`src/rtl/tia_biphase_decoder.sv`:
```
// tia_biphase_decoder: locks onto a 4-step {phi1,phi2,bqb} biphase sequence and flags violations.
// Optional saturating error counter enabled by macro TIA_BIPHASE_ERRCNT_EN.
module tia_biphase_decoder #(
  parameter int LOCK_COUNT = 4,
  parameter int ERR_W = 8
) (
  input  logic clk,
  input  logic r,
  input  logic phi1,
  input  logic phi2,
  input  logic bqb,
  output logic locked,
  output logic [1:0] phase,
  output logic p1_stb,
  output logic p2_stb,
`ifdef TIA_BIPHASE_ERRCNT_EN
  output logic [ERR_W-1:0] err_cnt,
`endif
  output logic err
);
  typedef enum logic [1:0] {HUNT, ACQ, LOCK} state_t;
  localparam logic [3:0] LC = 4'(LOCK_COUNT);
  state_t state_q, state_d;
  logic [3:0] run_q, run_d;
  logic [1:0] exp_q, exp_d, idx, phase_d;
  logic [2:0] s;
  logic legal, hit, zero, locked_d, err_d;
  logic locked_q, p1_q, p2_q, err_q;
  logic [1:0] phase_q;
  assign s = {phi1, phi2, bqb};
  assign legal = s == 3'b101 || s == 3'b001 || s == 3'b010 || s == 3'b000;
  assign idx = s == 3'b101 ? 2'd0 : s == 3'b001 ? 2'd1 : s == 3'b010 ? 2'd2 : 2'd3;
  assign hit = legal && idx == exp_q;
  assign zero = legal && idx == 2'd0;
  always_comb begin
    state_d = state_q;
    run_d = run_q;
    exp_d = exp_q;
    err_d = 1'b0;
    case (state_q)
      HUNT: if (zero) begin
        run_d = 4'd1;
        exp_d = 2'd1;
        state_d = LC == 4'd1 ? LOCK : ACQ;
      end
      ACQ: if (hit) begin
        run_d = run_q < LC ? run_q + 4'd1 : run_q;
        exp_d = exp_q + 2'd1;
        state_d = run_q + 4'd1 >= LC ? LOCK : ACQ;
      end else begin
        run_d = zero ? 4'd1 : 4'd0;
        exp_d = zero ? 2'd1 : 2'd0;
        state_d = zero ? ACQ : HUNT;
      end
      LOCK: if (hit) begin
        exp_d = exp_q + 2'd1;
      end else begin
        err_d = 1'b1;
        run_d = zero ? 4'd1 : 4'd0;
        exp_d = zero ? 2'd1 : 2'd0;
        state_d = zero ? ACQ : HUNT;
      end
      default: begin
        state_d = HUNT;
        run_d = 4'd0;
        exp_d = 2'd0;
      end
    endcase
    // Every path into LOCK consumes an in-sequence sample, so idx is the decoded phase.
    locked_d = state_d == LOCK;
    phase_d = locked_d ? idx : 2'd0;
  end
  always_ff @(posedge clk) begin
    if (r) begin
      state_q <= HUNT;
      run_q <= 4'd0;
      exp_q <= 2'd0;
      locked_q <= 1'b0;
      phase_q <= 2'd0;
      p1_q <= 1'b0;
      p2_q <= 1'b0;
      err_q <= 1'b0;
    end else begin
      state_q <= state_d;
      run_q <= run_d;
      exp_q <= exp_d;
      locked_q <= locked_d;
      phase_q <= phase_d;
      p1_q <= locked_d && idx == 2'd0;
      p2_q <= locked_d && idx == 2'd2;
      err_q <= err_d;
    end
  end
`ifdef TIA_BIPHASE_ERRCNT_EN
  logic [ERR_W-1:0] err_cnt_q;
  always_ff @(posedge clk) begin
    if (r) err_cnt_q <= '0;
    else if (err_d && !(&err_cnt_q)) err_cnt_q <= err_cnt_q + 1'b1;
  end
  assign err_cnt = err_cnt_q;
`endif
  assign locked = locked_q;
  assign phase = phase_q;
  assign p1_stb = p1_q;
  assign p2_stb = p2_q;
  assign err = err_q;
endmodule

```
`config.mk`:
```
export PLATFORM = asap7
export DESIGN_NAME = tia_biphase_decoder
export DESIGN_NICKNAME = d
export VERILOG_FILES = /design/src/rtl/tia_biphase_decoder.sv
export SDC_FILE = /design/constraint.sdc
export NUM_CORES = 1
export LEC_CHECK = 0
export ABC_AREA = 0
export BUFFER_PORTS_ARGS = -buffer_cell BUFx4_ASAP7_75t_R
export CAP_MARGIN = 20
export CORE_MARGIN = 3
export CORE_UTILIZATION = 55
export CORNER = BC
export CTS_BUF_LIST = BUFx4_ASAP7_75t_R BUFx8_ASAP7_75t_R
export CTS_CLUSTER_SIZE = 28
export DETAILED_ROUTE_END_ITERATION = 8
export PLACE_DENSITY_LB_ADDON = 0.12
export SLEW_MARGIN = 10
export SYNTH_ARGS = -nofsm -noshare
export SYNTH_HDL_FRONTEND = slang
export SYNTH_SLANG_ARGS = --single-unit
```
`constraint.sdc`:
```
# times in ps, capacitances in fF
create_clock -name clk -period 225 [get_ports clk]
set_input_delay 33.75 -clock clk [delete_from_list [all_inputs] [get_ports clk]]
set_output_delay 33.75 -clock clk [all_outputs]
set_load 5 [all_outputs]
```
==> metrics.csv, run 1 <==
metric,value,unit
p_comb_frac,0.150,
crit_arrival,211,ps
worstPathCellList,XOR2x2 -> OA33x2 -> NAND2x2 -> AND3x1 -> AND3x2,
grt_setup_unrepaired,false,
portBuffers,10,
post-cts-setup-buffer-count,0,
diodes,0,
finalCritPeriodShare,0.806,
critPathRequiredTime,254,ps
fp.dieW,10.5,µm
post-place-cells,130,
p_int,147,µW
power_switching,49.3,µW
yosysWarnings,1,
synth_area_leaders,"DFFHQNx1 (34%), AND2x2 (5.4%), AND3x1 (5.4%)",
setup_ws,43.6,ps
async_flop_share,0,
p_leak,8.57,nW
critical_path_buf_inv_count,0,
routedWlPerCell,1.67,µm
cts_max_level,1,
path_max_fanout,7,
drtIter0Drc,27,
cts_hold_buf,0,
ant_nets,0,
seqPwrFrac,0.481,
clk_latency,38,ps
cts_tree,done,
vias,892,
wl,224,µm
syn2layout_area_growth,17.8,%
synth_flop_cell,DFFHQNx1,
final_cells,134,
core-area,18.2,µm²
io_pins,11,
clockBufferDepth,2,
hold_violations,0,
dr.pass1.iters,4,
skew,2.46,ps
grt_overflow_total,0,
syn_nets,98,
crit_path_end_kind,flop,
fmax,5510,MHz
pwr_density_cell,14700,mW/mm²
run_status,finished clean,
die_h,10.5,µm
clkPwrFrac,0.369,
synth_area_leader_cell,DFFHQNx1,
dp_slack,33.6,ps
fillCellCount,95,
setup_tns,0,ps
fin_crit,181,ps
relSlewSlack,0.813,
path_delay_family,simple AND/OR/NAND/NOR gates,
nets,110,
worst_path_max_delay_cell,DFFHQNx1,
maxCapViolations,0,
cts_made_buffers,3,
track_usage,0.0242,
min_path_type,input pin to flop,
post_cts_resized,0,
clock-sinks,13,
grt_pass1_wl,346,µm
start_kind,flop,
post-dp-hpwl,175,µm
gp_congestion,0.504,
setup_viol,0,
rows,15,
initial_core_util,0.623,
grt_max_degree,11,
swShare,0.251,
syn_area,11.3,µm²
peakVddDrop,4.50,mV
drive_gt1_frac,0.404,
die_area,111,µm²
drv_slew,0,
drc,0,
path_class,flop to flop,
synth_top_area_share,0.335,
ys_types,28,
synthCells,93,
root_buffer,BUFx4,
grt_pass1_vias,773,
drt-vias-per-instance,6.66,
synth_seq_cells,13,
avgSynthCellArea,0.122,µm²
cpPeakStageDelay,46,ps
synth_seq_area_share,0.335,
path_clk_slew,14,ps
tightest_slew,59.9,ps
==> layout make-up <==
| cell class | instances | area [µm²] | share of cell area |
|---|---|---|---|
| multi-input cells | 63 | 6.60 | 0.496 |
| flip-flops and latches | 13 | 3.79 | 0.284 |
| inverters | 14 | 0.627 | 0.0470 |
| repair buffers | 10 | 1.02 | 0.0766 |
| well taps | 30 | 0.875 | 0.0656 |
| clock buffers | 4 | 0.408 | 0.0306 |
==> worst reg2reg max path, delay by kind of cell (launching register included) <==
family / cells / stage delay [ps]
and+or+nand+nor: 3 / 68
xor gates and xnor gates: 1 / 24
DFF: 1 / 46
AOI/OAI and AO/OA: 1 / 36
==> power groups by stage <==
stage	clock network, mW	registers, mW	logic [mW]
floorplan	0	0.0957	0.0238
global placement	0	0.0972	0.0289
detailed placement	0	0.0971	0.0291
CTS	0.0726	0.0944	0.0291
global route	0.0749	0.0946	0.0304
finish	0.0725	0.0944	0.0294
==> cell usage after synthesis, types with 2 or more instances <==
cell and number:
OR2x2 3, OA211x2 5, AND4x2 2, AO221x1 3, INVx1 13, AO21x1 5, BUFx2 2, AND2x2 7
AND3x1 7, OR3x1 2, NAND2x1 7, OA21x2 4, AOI21x1 3, DFFHQNx1 13, NOR2x1 4
==> logic make-up (layout without fill, tap and decap cells) <==
family                    Yosys count  in the layout  synth area share
and+or+nand+nor                    37             37             0.304
AOI/OAI and AO/OA                  25             25             0.265
buffers and inverters              17             28            0.0812
DFF                                13             13             0.335
xor gates and xnor gates            1              1            0.0142
==> final timing paths <==
| path | from | end | slack, ps | depth (start not counted) |
|---|---|---|---|---|
| worst max-delay path | exp_q[0]$_SDFFE_PP0P_ | p2_stb$_SDFF_PP0_ | 44 | 5 |
| worst min-delay path | r | run_q[2]$_SDFFE_PP0P_ | 9 | 2 |
| worst max register to register | exp_q[0]$_SDFFE_PP0P_ | p2_stb$_SDFF_PP0_ | 44 | 5 |
| worst min register to register | run_q[2]$_SDFFE_PP0P_ | run_q[2]$_SDFFE_PP0P_ | 59 | 2 |
==> sequential cells by signal (all words and copies together) (netlist names) <==
signal,count
run_q,4
exp_q,2
phase,2
state_q,2
err,1
p1_stb,1
p2_stb,1
==> layout by cell type, fill, tap and decap left out, types with 3 or more instances in the layout <==
cell	count
NAND2x1	7
AND3x1	7
DFFHQNx1	13
AND2x2	7
AO221x1	3
NOR2x1	4
AO21x1	5
BUFx4	14
OA21x2	4
OR2x2	3
AOI21x1	3
OA211x2	5
INVx1	13
==> through the flow <==
stage                     power, mW  hold slack, ps  cell area (µm²)   util
after detailed placement      0.126            49.6             12.9  0.712
after global placement        0.126            49.1             12.9  0.712
after CTS                     0.196            8.83             13.3  0.734
after floorplan               0.120            28.5             11.3      -
final                         0.196            8.60             13.3  0.734
after global routing          0.200            8.88             13.3  0.734
==> metal layers <==
metal | track usage | vias to the layer above | wire length (µm)
M1 | - | 346 | -
M2 | 0.0517 | 441 | 74
M3 | 0.0392 | 90 | 98
M4 | 0.0171 | 15 | 34
M5 | 0.0117 | 0 | 16
M6 | 0 | 0 | 0
M7 | 0 | - | 0
Note: power is estimated with default switching activity, not from simulation.
==> inputs of run 2 (changes only) <==
--- a/config.mk
+++ b/config.mk
@@ -9,7 +9,7 @@
 export BUFFER_PORTS_ARGS = -buffer_cell BUFx4_ASAP7_75t_R
 export CAP_MARGIN = 20
 export CORE_MARGIN = 3
-export CORE_UTILIZATION = 55
+export CORE_UTILIZATION = 53
 export CORNER = BC
 export CTS_BUF_LIST = BUFx4_ASAP7_75t_R BUFx8_ASAP7_75t_R
 export CTS_CLUSTER_SIZE = 28
==> constraint.sdc (replaced) <==
# times in ps, capacitances in fF
create_clock -name clk -period 160 [get_ports clk]
set_input_delay 24 -clock clk [delete_from_list [all_inputs] [get_ports clk]]
set_output_delay 24 -clock clk [all_outputs]
set_load 5 [all_outputs]
==> run 2 against run 1 <==
The run now ends with negative setup slack unresolved. Sequential cell count stayed put. Hold slack better by 2.4 ps. Sequential share of layout area is 3.8 points lower. Routed wire length is 13% higher. Power is 47% higher. Largest cell class unchanged. Global-route usage is 0.43 points higher. Critical path depth stayed put. Clock power is 38% higher.
==> metrics.csv, run 2 (synthesized netlist as in run 1, its figures left out) <==
metric,value,unit,change
clock-sinks,13,,unchanged
die_area,113,µm²,was 111 µm²
p_int,217,µW,was 147 µW
drv_slew,0,,unchanged
drtIter0Drc,18,,was 27
gp_congestion,0.510,,was 0.504
p_comb_frac,0.198,,was 0.150
initial_core_util,0.571,,was 0.623
path_class,flop to flop,,unchanged
hold_violations,0,,unchanged
skew,1.71,ps,was 2.46 ps
clockBufferDepth,2,,unchanged
vias,950,,was 892
swShare,0.247,,was 0.251
syn2layout_area_growth,35.8,%,was 17.8%
grt_setup_unrepaired,true,,was false
crit_arrival,205,ps,was 211 ps
start_kind,flop,,unchanged
peakVddDrop,7.82,mV,was 4.50 mV
cts_max_level,1,,unchanged
grt_max_degree,8,,was 11
cp-startpoint,exp_q[0]$_SDFFE_PP0P_,,unchanged
run_status,finished with violations,,was finished clean
dpl_cell_area,14.7,µm²,was 12.9 µm²
dr.pass1.iters,4,,unchanged
cts_made_buffers,3,,unchanged
relSlewSlack,0.876,,was 0.813
drt-vias-per-instance,6.09,,was 6.66
clk_latency,37,ps,was 38 ps
path_max_fanout,7,,unchanged
ant_nets,0,,unchanged
routedWlPerCell,1.63,µm,was 1.67 µm
maxCapViolations,0,,unchanged
fin_area,15.4,µm²,was 13.3 µm²
drc,0,,unchanged
core-area,19.8,µm²,was 18.2 µm²
drive_gt1_frac,0.516,,was 0.404
rows,16,,was 15
setup_ws,-14.5,ps,was 43.6 ps
setup_viol,10,,was 0
post-dp-hpwl,199,µm,was 175 µm
post-cts-setup-buffer-count,0,,unchanged
wl,254,µm,was 224 µm
tightest_slew,39.6,ps,was 59.9 ps
io_pins,11,,unchanged
dp_slack,-25.6,ps,was 33.6 ps
largest_reg_flops,4,,unchanged
nets,130,,was 110
cts_tree,done,,unchanged
regMostFlops,run_q,,unchanged
portBuffers,10,,unchanged
critPathRequiredTime,190,ps,was 254 ps
grt_overflow_total,0,,unchanged
power_switching,71.1,µW,was 49.3 µW
seqPwrFrac,0.453,,was 0.481
track_usage,0.0285,,was 0.0242
fmax,5730,MHz,was 5510 MHz
grt_pass1_vias,904,,was 773
final_common_cell,BUFx3,,was BUFx4
fin_crit,175,ps,was 181 ps
pwr_density_cell,18700,mW/mm²,"was 14,700 mW/mm²"
path_clk_slew,14,ps,about the same
crit_path_end_kind,flop,,unchanged
p_leak,11.0,nW,was 8.57 nW
fp.dieW,10.6,µm,was 10.5 µm
diodes,0,,unchanged
power,288,µW,was 196 µW
root_buffer,BUFx4,,unchanged
finalCritPeriodShare,1.09,,was 0.806
clkPwrFrac,0.349,,was 0.369
violations,negative setup slack,,
die_h,10.6,µm,was 10.5 µm
min_from,r,,unchanged
grt_pass1_wl,413,µm,was 346 µm
reg2reg_from,exp_q[0]$_SDFFE_PP0P_,,unchanged
min_path_type,input pin to flop,,unchanged
final_cell_mix,"BUFx3 (18), BUFx4 (14), INVx1 (13), DFFHQNx1 (13), NAND2x1 (7)",,"was BUFx4 (14), INVx1 (13), DFFHQNx1 (13)"
run 2: layout make-up:
type,count,area (µm²)
clock buffers,4,0.408
fillers,100,4.46
inverters,14,0.627
multi-input cells,63,6.79
flip-flops and latches,13,3.79
well taps,32,0.933
repair buffers,30,2.81
run 2: critical path, cell delays in order, from the launching register on:
cell and delay, ps:
DFFHQNx1 46, XOR2x2 23, OA33x2 36, NAND2x2 18, AND3x4 24, AND3x2 20
run 2: worst paths after layout:
path | end | slack (ps) | depth (start not counted)
max reg2reg | p2_stb$_SDFF_PP0_ | -15 | 5
min reg2reg | run_q[2]$_SDFFE_PP0P_ | 55 | 2
max | p2_stb$_SDFF_PP0_ | -15 | 5
min | run_q[2]$_SDFFE_PP0P_ | 11 | 3
run 2: routing by layer:
layer | track usage | wire [µm]
M2 | 0.0599 | 92
M7 | 0 | 0
M3 | 0.0550 | 122
M4 | 0.0140 | 29
M5 | 0.00940 | 9
M6 | 0 | 0
run 2: through the flow:
stage	cells	TNS [ps]	util	hold slack [ps]
6_report	156	-105	0.775	11.0
4_1_cts	156	-103	0.775	10.9
3_3_place_gp	151	-171	0.741	39.5
2_1_floorplan	93	-147	-	18.7
3_5_place_dp	151	-191	0.741	39.4
5_1_grt	156	-135	0.775	11.8
run 2: repair_timing:
| action | in CTS | in global routing |
|---|---|---|
| hold buffers | 1 | 0 |
| pin swaps | 12 | 6 |
| endpoints found under the hold margin | 1 | 0 |
| resized for setup | 4 | 0 |
| setup endpoints to repair | 11 | 10 |
run 2: power groups by stage:
stage / Combinational (mW) / Clock, mW / Sequential (mW)
floorplan: 0.0334 / 0 / 0.135
global placement: 0.0542 / 0 / 0.134
detailed placement: 0.0548 / 0 / 0.134
CTS: 0.0569 / 0.100 / 0.130
global route: 0.0593 / 0.104 / 0.131
finish: 0.0570 / 0.100 / 0.130
==> inputs of run 3 (changes only) <==
--- a/config.mk
+++ b/config.mk
@@ -8,13 +8,16 @@
 export ABC_AREA = 0
 export BUFFER_PORTS_ARGS = -buffer_cell BUFx4_ASAP7_75t_R
 export CAP_MARGIN = 20
+export CELL_PAD_IN_SITES_DETAIL_PLACEMENT = 1
+export CELL_PAD_IN_SITES_GLOBAL_PLACEMENT = 1
 export CORE_MARGIN = 3
-export CORE_UTILIZATION = 53
+export CORE_UTILIZATION = 41
 export CORNER = BC
 export CTS_BUF_LIST = BUFx4_ASAP7_75t_R BUFx8_ASAP7_75t_R
 export CTS_CLUSTER_SIZE = 28
 export DETAILED_ROUTE_END_ITERATION = 8
 export PLACE_DENSITY_LB_ADDON = 0.12
+export SKIP_CTS_REPAIR_TIMING = 1
 export SLEW_MARGIN = 10
 export SYNTH_ARGS = -nofsm -noshare
 export SYNTH_HDL_FRONTEND = slang
==> run 3 against run 2 <==
The flow still finishes with violations (negative setup slack). Clock power is essentially flat. Maximum frequency decreased by 3.2%. Via count fell by 4.4%. Power decreased by 0.75%. Routed wire length increased by 2.4%. Sequential power hardly changed. Combinational power shrank 3%. Critical path depth unchanged. Non-clock buffer count is 3 lower. Register-to-register slack worse by 6 ps. Largest power group unchanged.
==> metrics.csv, run 3 (synthesized netlist as in run 1, its figures left out) <==
metric,value,unit,change
run_status,finished with violations,,unchanged
violations,negative setup slack,,unchanged
setup_ws,-20.2,ps,was -14.5 ps
critPathRequiredTime,189,ps,was 190 ps
initial_core_util,0.449,,was 0.571
reg2reg_from,exp_q[0]$_SDFFE_PP0P_,,unchanged
drtIter0Drc,23,,was 18
nets,127,,was 130
p_comb_frac,0.194,,was 0.198
p_int,215,µW,was 217 µW
final_common_cell,BUFx3,,unchanged
cts_max_level,1,,unchanged
post-dp-hpwl,214,µm,was 199 µm
start_kind,flop,,unchanged
core-area,25.2,µm²,was 19.8 µm²
cts_made_buffers,3,,unchanged
grt_pass1_wl,418,µm,was 413 µm
cp-startpoint,exp_q[0]$_SDFFE_PP0P_,,unchanged
swShare,0.246,,was 0.247
clkPwrFrac,0.350,,was 0.349
seqPwrFrac,0.456,,was 0.453
dr.pass1.iters,2,,was 4
setup_tns,-146,ps,was -105 ps
setup_viol,10,,unchanged
p_leak,10.7,nW,was 11.0 nW
maxCapViolations,0,,unchanged
final_cell_mix,"BUFx3 (15), BUFx4 (14), INVx1 (13), DFFHQNx1 (13)",,"was BUFx3 (18), BUFx4 (14), INVx1 (13), DFFHQNx1 (13), NAND2x1 (7)"
path_class,flop to flop,,unchanged
syn2layout_area_growth,33.6,%,was 35.8%
crit_path_end_kind,flop,,unchanged
grt_max_degree,10,,was 8
relSlewSlack,0.906,,was 0.876
crit_arrival,209,ps,was 205 ps
fin_crit,180,ps,was 175 ps
grt_setup_unrepaired,true,,unchanged
die_area,127,µm²,was 113 µm²
peakVddDrop,8.07,mV,was 7.82 mV
diodes,0,,unchanged
fp.dieW,11.3,µm,was 10.6 µm
hold_violations,0,,unchanged
gp_congestion,0.496,,was 0.510
vias,908,,was 950
drive_gt1_frac,0.496,,was 0.516
min_path_type,input pin to flop,,unchanged
largest_reg_flops,4,,unchanged
skew,1.38,ps,was 1.71 ps
clk_latency,36,ps,was 37 ps
ant_nets,0,,unchanged
tightest_slew,30.0,ps,was 39.6 ps
regMostFlops,run_q,,unchanged
io_pins,11,,unchanged
die_h,11.3,µm,was 10.6 µm
power,286,µW,was 288 µW
clock-sinks,13,,unchanged
routedWlPerCell,1.66,µm,was 1.63 µm
clockBufferDepth,2,,unchanged
finalCritPeriodShare,1.13,,was 1.09
drt-vias-per-instance,5.78,,was 6.09
path_max_fanout,5,,was 7
rows,18,,was 16
drc,0,,unchanged
cts_tree,done,,unchanged
grt_overflow_total,0,,unchanged
root_buffer,BUFx4,,unchanged
wl,260,µm,was 254 µm
power_switching,70.1,µW,was 71.1 µW
portBuffers,10,,unchanged
track_usage,0.0258,,was 0.0285
grt_pass1_vias,888,,was 904
fmax,5550,MHz,was 5730 MHz
min_from,r,,unchanged
pwr_density_cell,18900,mW/mm²,"was 18,700 mW/mm²"
path_clk_slew,13,ps,was 14 ps
drv_slew,0,,unchanged
## run 3: final timing paths
check                                              to  slack (ps)  cells past startpoint
worst max-delay path            run_q[2]$_SDFFE_PP0P_         -20                      5
worst min register to register  exp_q[1]$_SDFFE_PP0P_          60                      3
worst max register to register  run_q[2]$_SDFFE_PP0P_         -20                      5
worst min-delay path            run_q[2]$_SDFFE_PP0P_         0.3                      2
## run 3: critical path: stages (launching register included)
cell and delay [ps]:
DFFHQNx1 46, XOR2x2 22, OA33x2 36, AND2x2 23, OR5x1 35, AOI21x1 9
## run 3: area by class of cell
cell class / count / area, µm²
fill: 208 / 10.1
timing repair buffer: 27 / 2.62
tap: 36 / 1.05
multi-input combinational: 63 / 6.62
inverter: 14 / 0.627
sequential: 13 / 3.79
clock buffer: 4 / 0.408
## run 3: through the flow
stage / hold slack (ps) / util / worst slack [ps] / cell area [µm²] / instances
after CTS: 0.209 / 0.600 / -19.7 / 15.1 / 157
after global placement: 39.0 / 0.583 / -23.4 / 14.7 / 153
final: 0.280 / 0.600 / -20.2 / 15.1 / 157
after global routing: 0.157 / 0.600 / -23.7 / 15.1 / 157
after floorplan: 18.7 / - / -22.7 / 11.3 / 93
after detailed placement: 39.8 / 0.583 / -25.0 / 14.7 / 153
## run 3: metal layers
layer	global-route usage	up-vias	wire length [µm]
M1	-	380	-
M4	0.0109	7	18
M6	0	0	0
M7	0	-	0
M3	0.0481	37	122
M2	0.0573	484	108
M5	0.00934	0	10
## run 3: power by group through the flow
stage / sequential (mW) / clock [mW] / combinational [mW]
6_report: 0.130 / 0.100 / 0.0553
5_1_grt: 0.130 / 0.104 / 0.0576
4_1_cts: 0.130 / 0.100 / 0.0553
2_1_floorplan: 0.135 / 0 / 0.0334
3_3_place_gp: 0.134 / 0 / 0.0544
3_5_place_dp: 0.134 / 0 / 0.0550
